==> src/rtl/hazard_stall_ctrl.sv <==
// hazard_stall_ctrl: pipeline stall/flush/bubble control with load-use detection,
// data-memory req/ack handshake with timeout, and saturating stall/flush counters.
module hazard_stall_ctrl #(
   parameter int MEM_TIMEOUT = 255,
   parameter int CNT_W       = 32
) (
   input  logic             clk_i,
   input  logic             rst_i,
   input  logic             idex_memread_i,
   input  logic [4:0]       idex_rd_i,
   input  logic [4:0]       ifid_rs1_i,
   input  logic [4:0]       ifid_rs2_i,
   input  logic             branch_taken_i,
   input  logic             exmem_memaccess_i,
   input  logic             mem_ack_i,
   output logic             stall_o,
   output logic             pc_write_o,
   output logic             ifid_write_o,
   output logic             ifid_flush_o,
   output logic             idex_bubble_o,
   output logic             mem_req_o,
   output logic             mem_timeout_o,
   output logic [CNT_W-1:0] stall_cnt_o,
   output logic [CNT_W-1:0] flush_cnt_o
);
   typedef enum logic {IDLE, WAIT} state_t;
   state_t      state;
   logic [15:0] wait_cnt;
   logic        in_wait, tmo, lu, lu_stall;
   assign in_wait = state == WAIT;
   assign tmo     = in_wait && wait_cnt == 16'(MEM_TIMEOUT - 1);
   assign lu      = idex_memread_i && idex_rd_i != 5'd0 &&
                    (idex_rd_i == ifid_rs1_i || idex_rd_i == ifid_rs2_i);
   // Reset forces every control to its pass-through value, even mid-WAIT.
   always_comb begin
      mem_req_o     = !rst_i && ((!in_wait && exmem_memaccess_i) || in_wait);
      stall_o       = !rst_i && ((!in_wait && exmem_memaccess_i) || (in_wait && !mem_ack_i && !tmo));
      lu_stall      = !rst_i && !stall_o && lu;
      ifid_flush_o  = !rst_i && !stall_o && !lu && branch_taken_i;
      idex_bubble_o = lu_stall;
      pc_write_o    = !(stall_o || lu_stall);
      ifid_write_o  = !(stall_o || lu_stall);
   end
   always_ff @(posedge clk_i) begin
      if (rst_i) begin
         state         <= IDLE;
         wait_cnt      <= '0;
         mem_timeout_o <= 1'b0;
         stall_cnt_o   <= '0;
         flush_cnt_o   <= '0;
      end else begin
         if (!in_wait) begin
            state    <= exmem_memaccess_i ? WAIT : IDLE;
            wait_cnt <= '0;
         end else if (mem_ack_i) begin
            state <= IDLE;
         end else if (tmo) begin
            state         <= IDLE;
            mem_timeout_o <= 1'b1;
         end else begin
            wait_cnt <= wait_cnt + 16'd1;
         end
         if ((stall_o || lu_stall) && stall_cnt_o != '1) stall_cnt_o <= stall_cnt_o + CNT_W'(1);
         if (ifid_flush_o && flush_cnt_o != '1) flush_cnt_o <= flush_cnt_o + CNT_W'(1);
      end
   end
endmodule
==> config.mk <==
export PLATFORM = ihp-sg13g2
export DESIGN_NAME = hazard_stall_ctrl
export DESIGN_NICKNAME = d
export VERILOG_FILES = /design/src/rtl/hazard_stall_ctrl.sv
export SDC_FILE = /design/constraint.sdc
export NUM_CORES = 1
export LEC_CHECK = 0
export BUFFER_PORTS_ARGS = -buffer_cell sg13g2_buf_2
export CAP_MARGIN = 20
export CORE_ASPECT_RATIO = 1.25
export CORE_MARGIN = 20
export CORE_UTILIZATION = 57
export DETAILED_ROUTE_END_ITERATION = 16
export HOLD_SLACK_MARGIN = 0.05
export PLACE_DENSITY = 0.85
export SYNTH_ARGS = -nofsm -noshare
export SYNTH_HDL_FRONTEND = slang
export SYNTH_SLANG_ARGS = --single-unit
==> constraint.sdc <==
create_clock -name clk_i -period 1.6 [get_ports clk_i]
set_input_delay 0.4 -clock clk_i [delete_from_list [all_inputs] [get_ports clk_i]]
set_output_delay 0.4 -clock clk_i [all_outputs]
set_load 0.02 [all_outputs]
Yosys cells after proc, flatten, opt, wreduce, memory -nomap -nowiden --
Index checks and enable logic that the tools add are counted.
Word-level totals: register bits 82, input port bits 21
Operators by class: $add $sub $neg 3, equal/unequal tests 5, muxes and demuxes 4, bitwise logic cells 3, reductions and logical operators 29
Operators with widths (number):
- 32-bit by 1-bit adder with 32-bit output, second input constant | 2
- 32-bit != test, second input constant | 2
- 16-bit by 1-bit adder with 16-bit output, second input constant | 1
- 16-bit by 8-bit equality test with 1-bit output, second input constant | 1
- 1-bit logical AND | 14
- 5-bit equality test | 2
- 1-bit logical NOT | 7
- 5-bit nonzero test | 1
- 1-bit logical OR | 4
- 1-bit 2-to-1 mux | 4
- 1-bit NOT | 3
- 3-bit AND reduction | 1
- 2-bit AND reduction | 1
- 2-bit OR reduction | 1

Logic depth before layout (Yosys ltp) --
Gate-level depths: netlist of run 1.
depth after elaboration 11, gate-level depth with buffers 9

Worst setup path before layout of run 1 --
OpenSTA, ideal clock, no wires.
path kind input-to-output, start point in idex_rd_i[2], end point out pc_write_o, arrival time 1447 ps, required time 1200 ps, slack -247 ps, cell stages on the path 7, buffers on the path 1, path through xor2_1 nor3_1 a22oi_1 or2_1 nor3_1 nor2_1 buf_1
Between the ends: cells in the longest elaborated chain, start to end 6, elaborated cells between the ends (all ways) 9
Ends and longest elaborated chain:
- start: declaration | RTL line 10 | input logic [4:0] idex_rd_i,
- 5-bit equality test or 5-bit nonzero test (tied branches) | RTL line 33, 32
- 1-bit logical OR or 1-bit logical AND (tied branches) | RTL line 33, 32
- 1-bit logical AND * | RTL line 32 | assign lu = idex_memread_i && idex_rd_i != 5'd0 &&
- 1-bit logical AND * | RTL line 38 | lu_stall = !rst_i && !stall_o && lu;
- via idex_bubble_o | RTL line 20 | output logic idex_bubble_o,
- 1-bit logical OR *
- 1-bit logical NOT *
- end: declaration | RTL line 17 | output logic pc_write_o,
Mark *: on every way through the listed nets, which the timed path passes. The rest lies on a longest branch.

Worst setup path in the final report of run 1 --
start point reg wait_cnt[2], end point out pc_write_o
Between the ends: cells in the longest elaborated chain, start to end 11
Ends and longest elaborated chain:
- start: declaration | RTL line 28 | logic [15:0] wait_cnt;
- start signal: assignment | RTL line 61 | wait_cnt <= wait_cnt + 16'd1;
- 16-bit by 8-bit equality test with 1-bit output * | RTL line 31 | assign tmo = in_wait && wait_cnt == 16'(MEM_TIMEOUT - 1);
- 1-bit logical AND * | RTL line 31
- 1-bit logical NOT * | RTL line 37 | stall_o = !rst_i && ((!in_wait && exmem_memaccess_i) || (in_wait && !mem_ack_i && !tmo));
- 1-bit logical AND * | RTL line 37
- 1-bit logical OR * | RTL line 37
- 1-bit logical AND * | RTL line 37
- 1-bit logical NOT | RTL line 38
- 1-bit logical AND (2 in a row) | RTL line 38
- 1-bit logical OR * | RTL line 41 | pc_write_o = !(stall_o || lu_stall);
- 1-bit logical NOT * | RTL line 41
Mark *: on every way between the ends. The rest lies on a longest branch, timed or not.

==> results of run 1 <==
-- final cells by class --
class / count / area share [%]
tie: 82 / 5.02
sequential: 82 / 34.0
clock inverter: 14 / 0.643
inverter: 34 / 1.62
multi-input combinational: 420 / 38.8
timing repair buffer: 175 / 16.7
clock buffer: 17 / 3.31
-- cell usage after synthesis (all sizes together) --
library cell  number
inv               34
or2                3
or3               18
nand3             40
nand4             26
buf               40
nor2b             29
and3               8
a21o              18
nor2              58
nand2             28
and2              14
and4              14
nor4               9
nand2b             3
nor3              26
mux2              20
o21ai             30
or4                8
a221oi             2
xor2              21
a21oi             39
xnor2              4
a22oi              2
tiehi              1
dfrbpq            82
-- worst register-to-register path: cells and delay by family (launching register included) --
family / cells / stage delay (ns)
DFF: 1 / 0.18
and+or+nand+nor: 2 / 0.32
AOI/OAI and AO/OA: 4 / 0.39
buffers and inverters: 6 / 0.60
-- cells in the final DEF (no fill, tap or decap), drive strengths merged --
cell type and n:
nand4 26, nand3 40, inv 48, nor2b 29, nand2b 3, or4 8
xnor2 4, or3 18, nand2 28, and4 14, and2 14, and3 8
nor4 9, a22oi 2, mux2 20, a21oi 39, or2 3, xor2 21
a21o 18, a221oi 2, buf 192, dfrbpq 82, tiehi 82, nor2 58
nor3 26, o21ai 30
-- state kept, by name, indices dropped and copies added (netlist names) --
| register | flops |
|---|---|
| flush_cnt_o | 32 |
| in_wait | 1 |
| mem_timeout_o | 1 |
| stall_cnt_o | 32 |
| wait_cnt | 16 |
-- path summary, 6_finish.rpt --
kind            startpoint              end
min          mem_timeout_o    mem_timeout_o
max reg2reg    wait_cnt[2]  stall_cnt_o[24]
min reg2reg  mem_timeout_o    mem_timeout_o
max            wait_cnt[2]       pc_write_o
-- kinds of logic after synthesis --
| kind of cell | count (synthesis) | share of synthesized area (%) |
|---|---|---|
| xor+xnor | 25 | 3.98 |
| buf+inv | 74 | 7.13 |
| compound gates | 91 | 9.99 |
| simple gates | 284 | 30.8 |
| flops | 82 | 44.1 |
| mux | 20 | 3.98 |
| other cells | 1 | 0.0796 |
-- timing repair --
action                     CTS  global route
resized for setup           26            37
setup endpoints to repair    5            36
setup buffers                9             6
cloned                       0             0
hold buffers                 0             0
pin swaps                    9            16
-- power by group --
group          internal, mW  switching, mW  total, mW
combinational         0.180          0.162      0.342
sequential             2.78        0.00746       2.79
clock                 0.780          0.550       1.33
-- routing by layer --
layer / routed length, µm / vias up / share of wire, %
Metal5: 16 / - / 0.086
Metal4: 1010 / 2 / 5.4
Metal3: 6650 / 178 / 36
Metal2: 11000 / 2107 / 59
Metal1: - / 2485 / -
-- per-stage QoR --
step	cell area, µm²	hold WS (ns)	cells
final	11800	0.287	824
after global routing	11800	0.277	824
after CTS	11500	0.295	821
after detailed placement	10800	0.286	781
after global placement	10800	0.278	781
after floorplan	9710	0.302	658
==> out/qor.txt, run 1 <==
Status = complete, but fails checks
Violations in the final reports = max-fanout violations, negative setup slack
Global route total overflow = 0
Count of different cell masters after synthesis = 37
Crit-path most repeated cell = buf_2
Reg area = 0.00402 mm²
Diodes inserted = 0
Critical path class = register to output pin
Crit-path max cell delay = 0.20 ns
Place WS = -0.124 ns
CP top delay family = simple AND/OR/NAND/NOR gates
Initial Util = 59.4%
I/O Buffers = 91
Metal4 Usage GRT = 0.408%
Number of core rows = 36
R2R cell count = 12
CP startpoint kind = register
Core Util, Final = 77.2%
Global routing usage on Metal2 = 25.5%
Instance count on the critical path = 8
Root Driver = buf_4
Worst hold path depth = 2
Slew HR = 86.6%
Syn Area/Cell = 15.8 µm²
Max-Cap Viols = 0
GRT busiest layer = Metal2
DPL Wire Length = 14300 µm
# DRC = 0
Iter 0 DRT Violations = 238
Cells after Synth = 577
Final nets = 833
Synthesized cell area = 0.00912 mm²
Flop2flop setup slack = -0.03 ns
Worst Tran Pin Value = 0.335 ns
Die height = 181 µm
Clock Latency Late Sink = 0.34 ns
Metal3 Use GR = 11.5%
Die W = 153 µm
Drt first pass iters = 4
Max H-tree Level = 4
Hold Path Class = register to register
Synthesized flop and latch total = 82
Post-route ant nets = 0
Initial antenna violation count = 0
Buf/Inv on CP = 3
Synth warnings = 1
Layout area overhead = 29.9%
Core ar. = 0.0153 mm²
CP max FO = 4
Final Hold Vio Count = 0
Gpl congestion = 0.513
Tot Pwr = 4.46 mW
Tap cells = 0
Area of the multi-input gates = 0.00459 mm²
Leak = 302 nW
Total negative slack = -0.961 ns
Share of layout cells above drive strength 1 = 22.6%
Vias per cell = 5.79
Critical Path Slowest Stage Cell = and4_2
WL final = 18700 µm
Die Area = 0.0278 mm²
Area leader, netlist = dfrbpq_1
Clock buffer depth = 2
Synth top area cells = dfrbpq_1 44%, nor2_1 4.5%, mux2_1 4.0%
CTS clk-pin slew, worst paths = 0.04 ns
Worst path arrival time = 1.40 ns
CP Cell Sequence = and4_2 > nand4_1 > buf_2 > o21ai_1 > inv_1 > nor3_2 > nor2_2 > buf_2
Worst setup margin = -0.202 ns
First-pass GRT wire length = 29000 µm
Fin crit share = 113%
Largest net degree at the start of global routing = 17
Slew Viols, Final = 0
CTS tree = done
FILL cells = 633
Tot GR Track Use = 8.91%
Clk sink count = 82
Setup Skew = 0.00525 ns
F_max = 555 MHz
PD cells = 377 mW/mm²
Vias in the first global route = 4547
Synth top area share = 44.1%
Final setup viols = 14
DR vias = 4772
Unrepaired setup endpoints after global routing = true
WP data required = 1.20 ns
Max-fanout violation count = 1
# IOs = 92
Routed WL per cell = 22.6 µm
Post-synthesis sequential area ratio = 44.1%
Worst setup EP type = output pin
Num CTS Buffers = 17
Peak supply drop = 0.00963 V
Tmin final = 1.80 ns
Power figures use the tool's default switching activity.
==> run 2, diff against run 1 <==
--- a/config.mk
+++ b/config.mk
@@ -11,7 +11,8 @@
 export CORE_MARGIN = 20
 export CORE_UTILIZATION = 57
 export DETAILED_ROUTE_END_ITERATION = 16
-export HOLD_SLACK_MARGIN = 0.05
+export GPL_TIMING_DRIVEN = 0
+export HOLD_SLACK_MARGIN = 0.1
 export PLACE_DENSITY = 0.85
 export SYNTH_ARGS = -nofsm -noshare
 export SYNTH_HDL_FRONTEND = slang
==> out/qor.txt, run 2 (synthesized netlist as in run 1, its figures left out) <==
Buf/Inv on CP = 5
Clk sink count = 82
Post-route ant nets = 0
Clock share of power = 29.8%
Unrepaired setup endpoints after global routing = true
Crit-path max cell delay = 0.19 ns
Share of layout cells above drive strength 1 = 26.2%
Worst hold path endpoint = mem_timeout_o
Fin crit share = 124%
Final Hold Vio Count = 0
R2R Path End = stall_cnt_o[3]
DR WL Metal3 = 8540 µm
First-pass GRT wire length = 31900 µm
# IOs = 92
Worst setup margin = -0.391 ns
Max H-tree Level = 4
CTS clk-pin slew, worst paths = 0.03 ns
Worst hold path depth = 2
Tot GR Track Use = 10.0%
CP max FO = 3
Max-Cap Viols = 0
Layout area overhead = 37.0%
Clock buffer depth = 2
Violations in the final reports = max-fanout violations, negative setup slack
Routed WL per cell = 28.5 µm
WL final = 24100 µm
Largest net degree at the start of global routing = 17
# DRC = 0
Tot Pwr = 4.60 mW
Reg2reg start = wait_cnt[5]
Gate power share = 9.5%
Finished Layout Cells = 846
CTS tree = done
Regs by FF count = flush_cnt_o: 32 flops, stall_cnt_o: 32 flops, wait_cnt: 16 flops
PD cells = 368 mW/mm²
Most frequent cells in the layout = 98 x buf_2, 82 x tiehi, 58 x dfrbpq_1, 56 x nor2_1, 54 x buf_1
Iter 0 DRT Violations = 435
Metal4 WL = 2550 µm
Peak supply drop = 0.00405 V
Gpl congestion = 0.510
Tmin final = 1.99 ns
Final nets = 855
F_max = 502 MHz
Dpl cell area = 0.0107 mm²
CP top delay family = simple AND/OR/NAND/NOR gates
Hold buffer count at CTS = 0
Worst Tran Pin Value = 0.288 ns
Initial antenna violation count = 0
NetSw = 800 µW
Tap cells = 0
Clock Latency Late Sink = 0.34 ns
Final setup viols = 51
FILL cells = 548
Slew Viols, Final = 0
Setup Skew = 0.00605 ns
Die W = 153 µm
Critical Path Slowest Stage Cell = and4_2
CP Cell Sequence = and4_2 > nand4_1 > buf_2 > o21ai_1 > buf_2 > inv_2 > nor3_2 > nor2_2 > buf_2 > buf_8
Leak = 286 nW
Vias in the first global route = 4801
Worst path arrival time = 1.59 ns
Crit-path most repeated cell = buf_2
CP startpoint kind = register
Die Area = 0.0278 mm²
Die height = 181 µm
Num CTS Buffers = 17
DPL Wire Length = 15300 µm
Max-fanout violation count = 1
Fin area = 0.0125 mm²
DR vias = 5483
Status = complete, but fails checks
Slew HR = 88.5%
Initial Util = 59.4%
Global route total overflow = 0
Critical path class = register to output pin
Diodes inserted = 0
Number of core rows = 36
WP data required = 1.20 ns
Flop2flop setup slack = -0.16 ns
Cells after DPL = 773
I/O Buffers = 91
Commonest non-fill, non-tap cell in the layout = buf_2
Hold Path Class = register to register
Core Util, Final = 81.4%
Critical path startpoint = wait_cnt[5]
Total negative slack = -4.95 ns
Sw frac = 17.4%
Hold path start = mem_timeout_o
Vias per cell = 6.48
Flop pwr share = 60.7%
Core ar. = 0.0153 mm²
Metal2 wire length = 12900 µm
Worst setup EP type = output pin
R2R cell count = 14
Internal power = 3.80 mW
Root Driver = buf_4
Worst hold slack = 0.308 ns
Drt first pass iters = 4
Place WS = -0.674 ns
## run 2: worst max path at each step
| stage | endpoint | slack [ns] | depth (start not counted) |
|---|---|---|---|
| 3_3_place_gp | ifid_flush_o | -0.26 | 9 |
| 3_5_place_dp | stall_cnt_o[3] | -0.67 | 13 |
| 2_1_floorplan | pc_write_o | -0.06 | 7 |
| 5_1_grt | pc_write_o | -0.50 | 10 |
| 4_1_cts | pc_write_o | -0.32 | 9 |
| 6_report | pc_write_o | -0.39 | 10 |
## run 2: worst min-delay path, delay by kind of cell (launching register included)
kind	cells	cell delay, ns
and+or+nand+nor	1	0.03
DFF	1	0.19
AOI/OAI and AO/OA	1	0.05
## run 2: cell type report
class,count,area (µm²),area share (%)
Tie cell,82,595,4.76
Sequential cell,82,4060,32.5
Multi-Input combinational cell,420,4540,36.4
Inverter,34,194,1.55
Buffer,39,628,5.03
Clock buffer,17,392,3.14
Timing Repair Buffer,158,2000,16.0
Clock inverter,14,76.2,0.610
## run 2: power by group through the flow
stage | clock [mW] | combinational, mW | sequential [mW]
after global placement | 0 | 0.226 | 2.82
final | 1.37 | 0.437 | 2.79
after detailed placement | 0 | 0.250 | 2.82
after global routing | 1.47 | 0.463 | 2.79
after CTS | 1.37 | 0.327 | 2.79
after floorplan | 0 | 0.157 | 2.82
## run 2: per-layer routing
layer,track usage [%],share of wire [%],vias up
Metal1,-,-,2539
Metal2,28.8,53,2569
Metal3,12.9,35,364
Metal4,0.522,11,11
Metal5,0,0.51,-
## run 2: repair_timing
item,in CTS,in global routing
endpoints found under the setup margin,57,65
setup buffers,38,27
pin swaps,25,36
hold endpoints to repair,0,0
gates resized for setup,62,80
==> run 3, diff against run 2 <==
--- a/config.mk
+++ b/config.mk
@@ -10,6 +10,7 @@
 export CORE_ASPECT_RATIO = 1.25
 export CORE_MARGIN = 20
 export CORE_UTILIZATION = 57
+export CTS_BUF_LIST = sg13g2_buf_16
 export DETAILED_ROUTE_END_ITERATION = 16
 export GPL_TIMING_DRIVEN = 0
 export HOLD_SLACK_MARGIN = 0.1
==> out/qor.txt, run 3 (synthesized netlist as in run 1, its figures left out) <==
Status = complete, but fails checks
Violations in the final reports = max-fanout violations, negative setup slack
FILL cells = 444
DR vias = 5847
Max H-tree Level = 4
Gpl congestion = 0.510
CP startpoint kind = register
Share of layout cells above drive strength 1 = 26.9%
Regs by FF count = flush_cnt_o: 32 flops, stall_cnt_o: 32 flops, wait_cnt: 16 flops
Tot Pwr = 5.60 mW
Largest net degree at the start of global routing = 17
Drt first pass iters = 4
Initial Util = 59.4%
Hold Path Class = register to register
Routed WL per cell = 32.0 µm
First-pass GRT wire length = 35100 µm
CTS tree = done
Tmin final = 1.99 ns
Worst setup EP type = output pin
Worst setup margin = -0.387 ns
Final Hold Vio Count = 0
Core ar. = 0.0153 mm²
Vias per cell = 6.76
Unrepaired setup endpoints after global routing = true
Tap cells = 0
Slew HR = 87.5%
Clock buffer depth = 2
# IOs = 92
Max-fanout violation count = 1
Worst path arrival time = 1.59 ns
Worst Tran Pin Value = 0.313 ns
Reg area = 0.00405 mm²
Root Driver = buf_16
F_max = 503 MHz
Global route total overflow = 0
WP data required = 1.20 ns
Setup Skew = 0.0130 ns
Post-route ant nets = 0
Critical path class = register to output pin
I/O Buffers = 91
# DRC = 0
Worst hold path depth = 2
WL final = 27700 µm
Final nets = 874
Total negative slack = -11.65 ns
Leak = 272 nW
Clk sink count = 82
Iter 0 DRT Violations = 581
Most frequent cells in the layout = 105 x buf_2, 82 x tiehi, 63 x dfrbpq_1, 60 x buf_1, 56 x nor2_1
Worst hold slack = 0.303 ns
CP max FO = 2
Worst hold path endpoint = mem_timeout_o
Slew Viols, Final = 0
Die height = 181 µm
Hold path start = mem_timeout_o
Reg2reg start = wait_cnt[3]
Diodes inserted = 0
Clock Latency Late Sink = 0.22 ns
Core Util, Final = 86.0%
Vias in the first global route = 5004
R2R cell count = 14
Tot GR Track Use = 11.0%
Layout area overhead = 44.8%
R2R Path End = flush_cnt_o[8]
Commonest non-fill, non-tap cell in the layout = buf_2
Area of the multi-input gates = 0.00456 mm²
CTS clk-pin slew, worst paths = 0.02 ns
Fin crit share = 124%
Peak supply drop = 0.00609 V
Flop2flop setup slack = -0.25 ns
Max-Cap Viols = 0
Num CTS Buffers = 17
Initial antenna violation count = 0
Die W = 153 µm
DPL Wire Length = 15300 µm
Final setup viols = 69
Die Area = 0.0278 mm²
Number of core rows = 36
PD cells = 424 mW/mm²
[run 3: cell count changes in the layout (fill, tap and decap cells not counted), sizes merged]
cell	delta
buf	+19
[run 3: worst max-delay path, stage by stage, from the launching register on]
cell and delay (ns):
dfrbpq_2 0.18, and4_2 0.20, nand4_1 0.14, buf_2 0.13, o21ai_1 0.12, buf_1 0.13, inv_2 0.05, nor3_2 0.15
buf_1 0.11, buf_2 0.08, buf_8 0.07
[run 3: repair_timing]
| item | CTS | global route |
|---|---|---|
| gates resized for setup | 85 | 75 |
| pin swaps | 46 | 45 |
| endpoints found under the setup margin | 57 | 65 |
| setup buffers | 37 | 33 |
| hold buffers | 0 | 0 |
[run 3: cell type report]
type / instances / area share, %
multi-input combinational: 420 / 34.6
sequential: 82 / 30.7
timing repair buffer: 177 / 17.3
clock buffer: 17 / 5.84
buffer: 39 / 4.95
tie: 82 / 4.51
inverter: 34 / 1.53
clock inverter: 14 / 0.577
[run 3: worst max-delay path by stage]
stage | slack [ns] | start | to
after CTS | -0.21 | wait_cnt[4] | pc_write_o
final | -0.39 | wait_cnt[3] | idex_bubble_o
after detailed placement | -0.67 | rst_i | stall_cnt_o[3]
after global placement | -0.26 | idex_rd_i[2] | ifid_flush_o
after global routing | -0.44 | wait_cnt[3] | idex_bubble_o
after floorplan | -0.06 | idex_rd_i[2] | pc_write_o
[run 3: metrics by stage]
stage / instance area, µm² / setup WS [ns] / cells
floorplan: 9710 / -0.0625 / 658
global placement: 10500 / -0.260 / 749
detailed placement: 10700 / -0.674 / 773
CTS: 12400 / -0.207 / 839
global route: 13200 / -0.442 / 865
finish: 13200 / -0.387 / 865
[run 3: routing by layer]
layer | vias up | wire length, µm | GRT usage (%)
Metal1 | 2578 | - | -
Metal2 | 2741 | 14000 | 31.0
Metal3 | 520 | 9570 | 13.8
Metal4 | 8 | 4140 | 1.52
Metal5 | - | 19 | 0
[run 3: power breakdown]
part	total [mW]	switching, mW	internal [mW]
clock network	2.31	0.748	1.56
registers	2.80	0.0105	2.79
logic	0.491	0.228	0.262
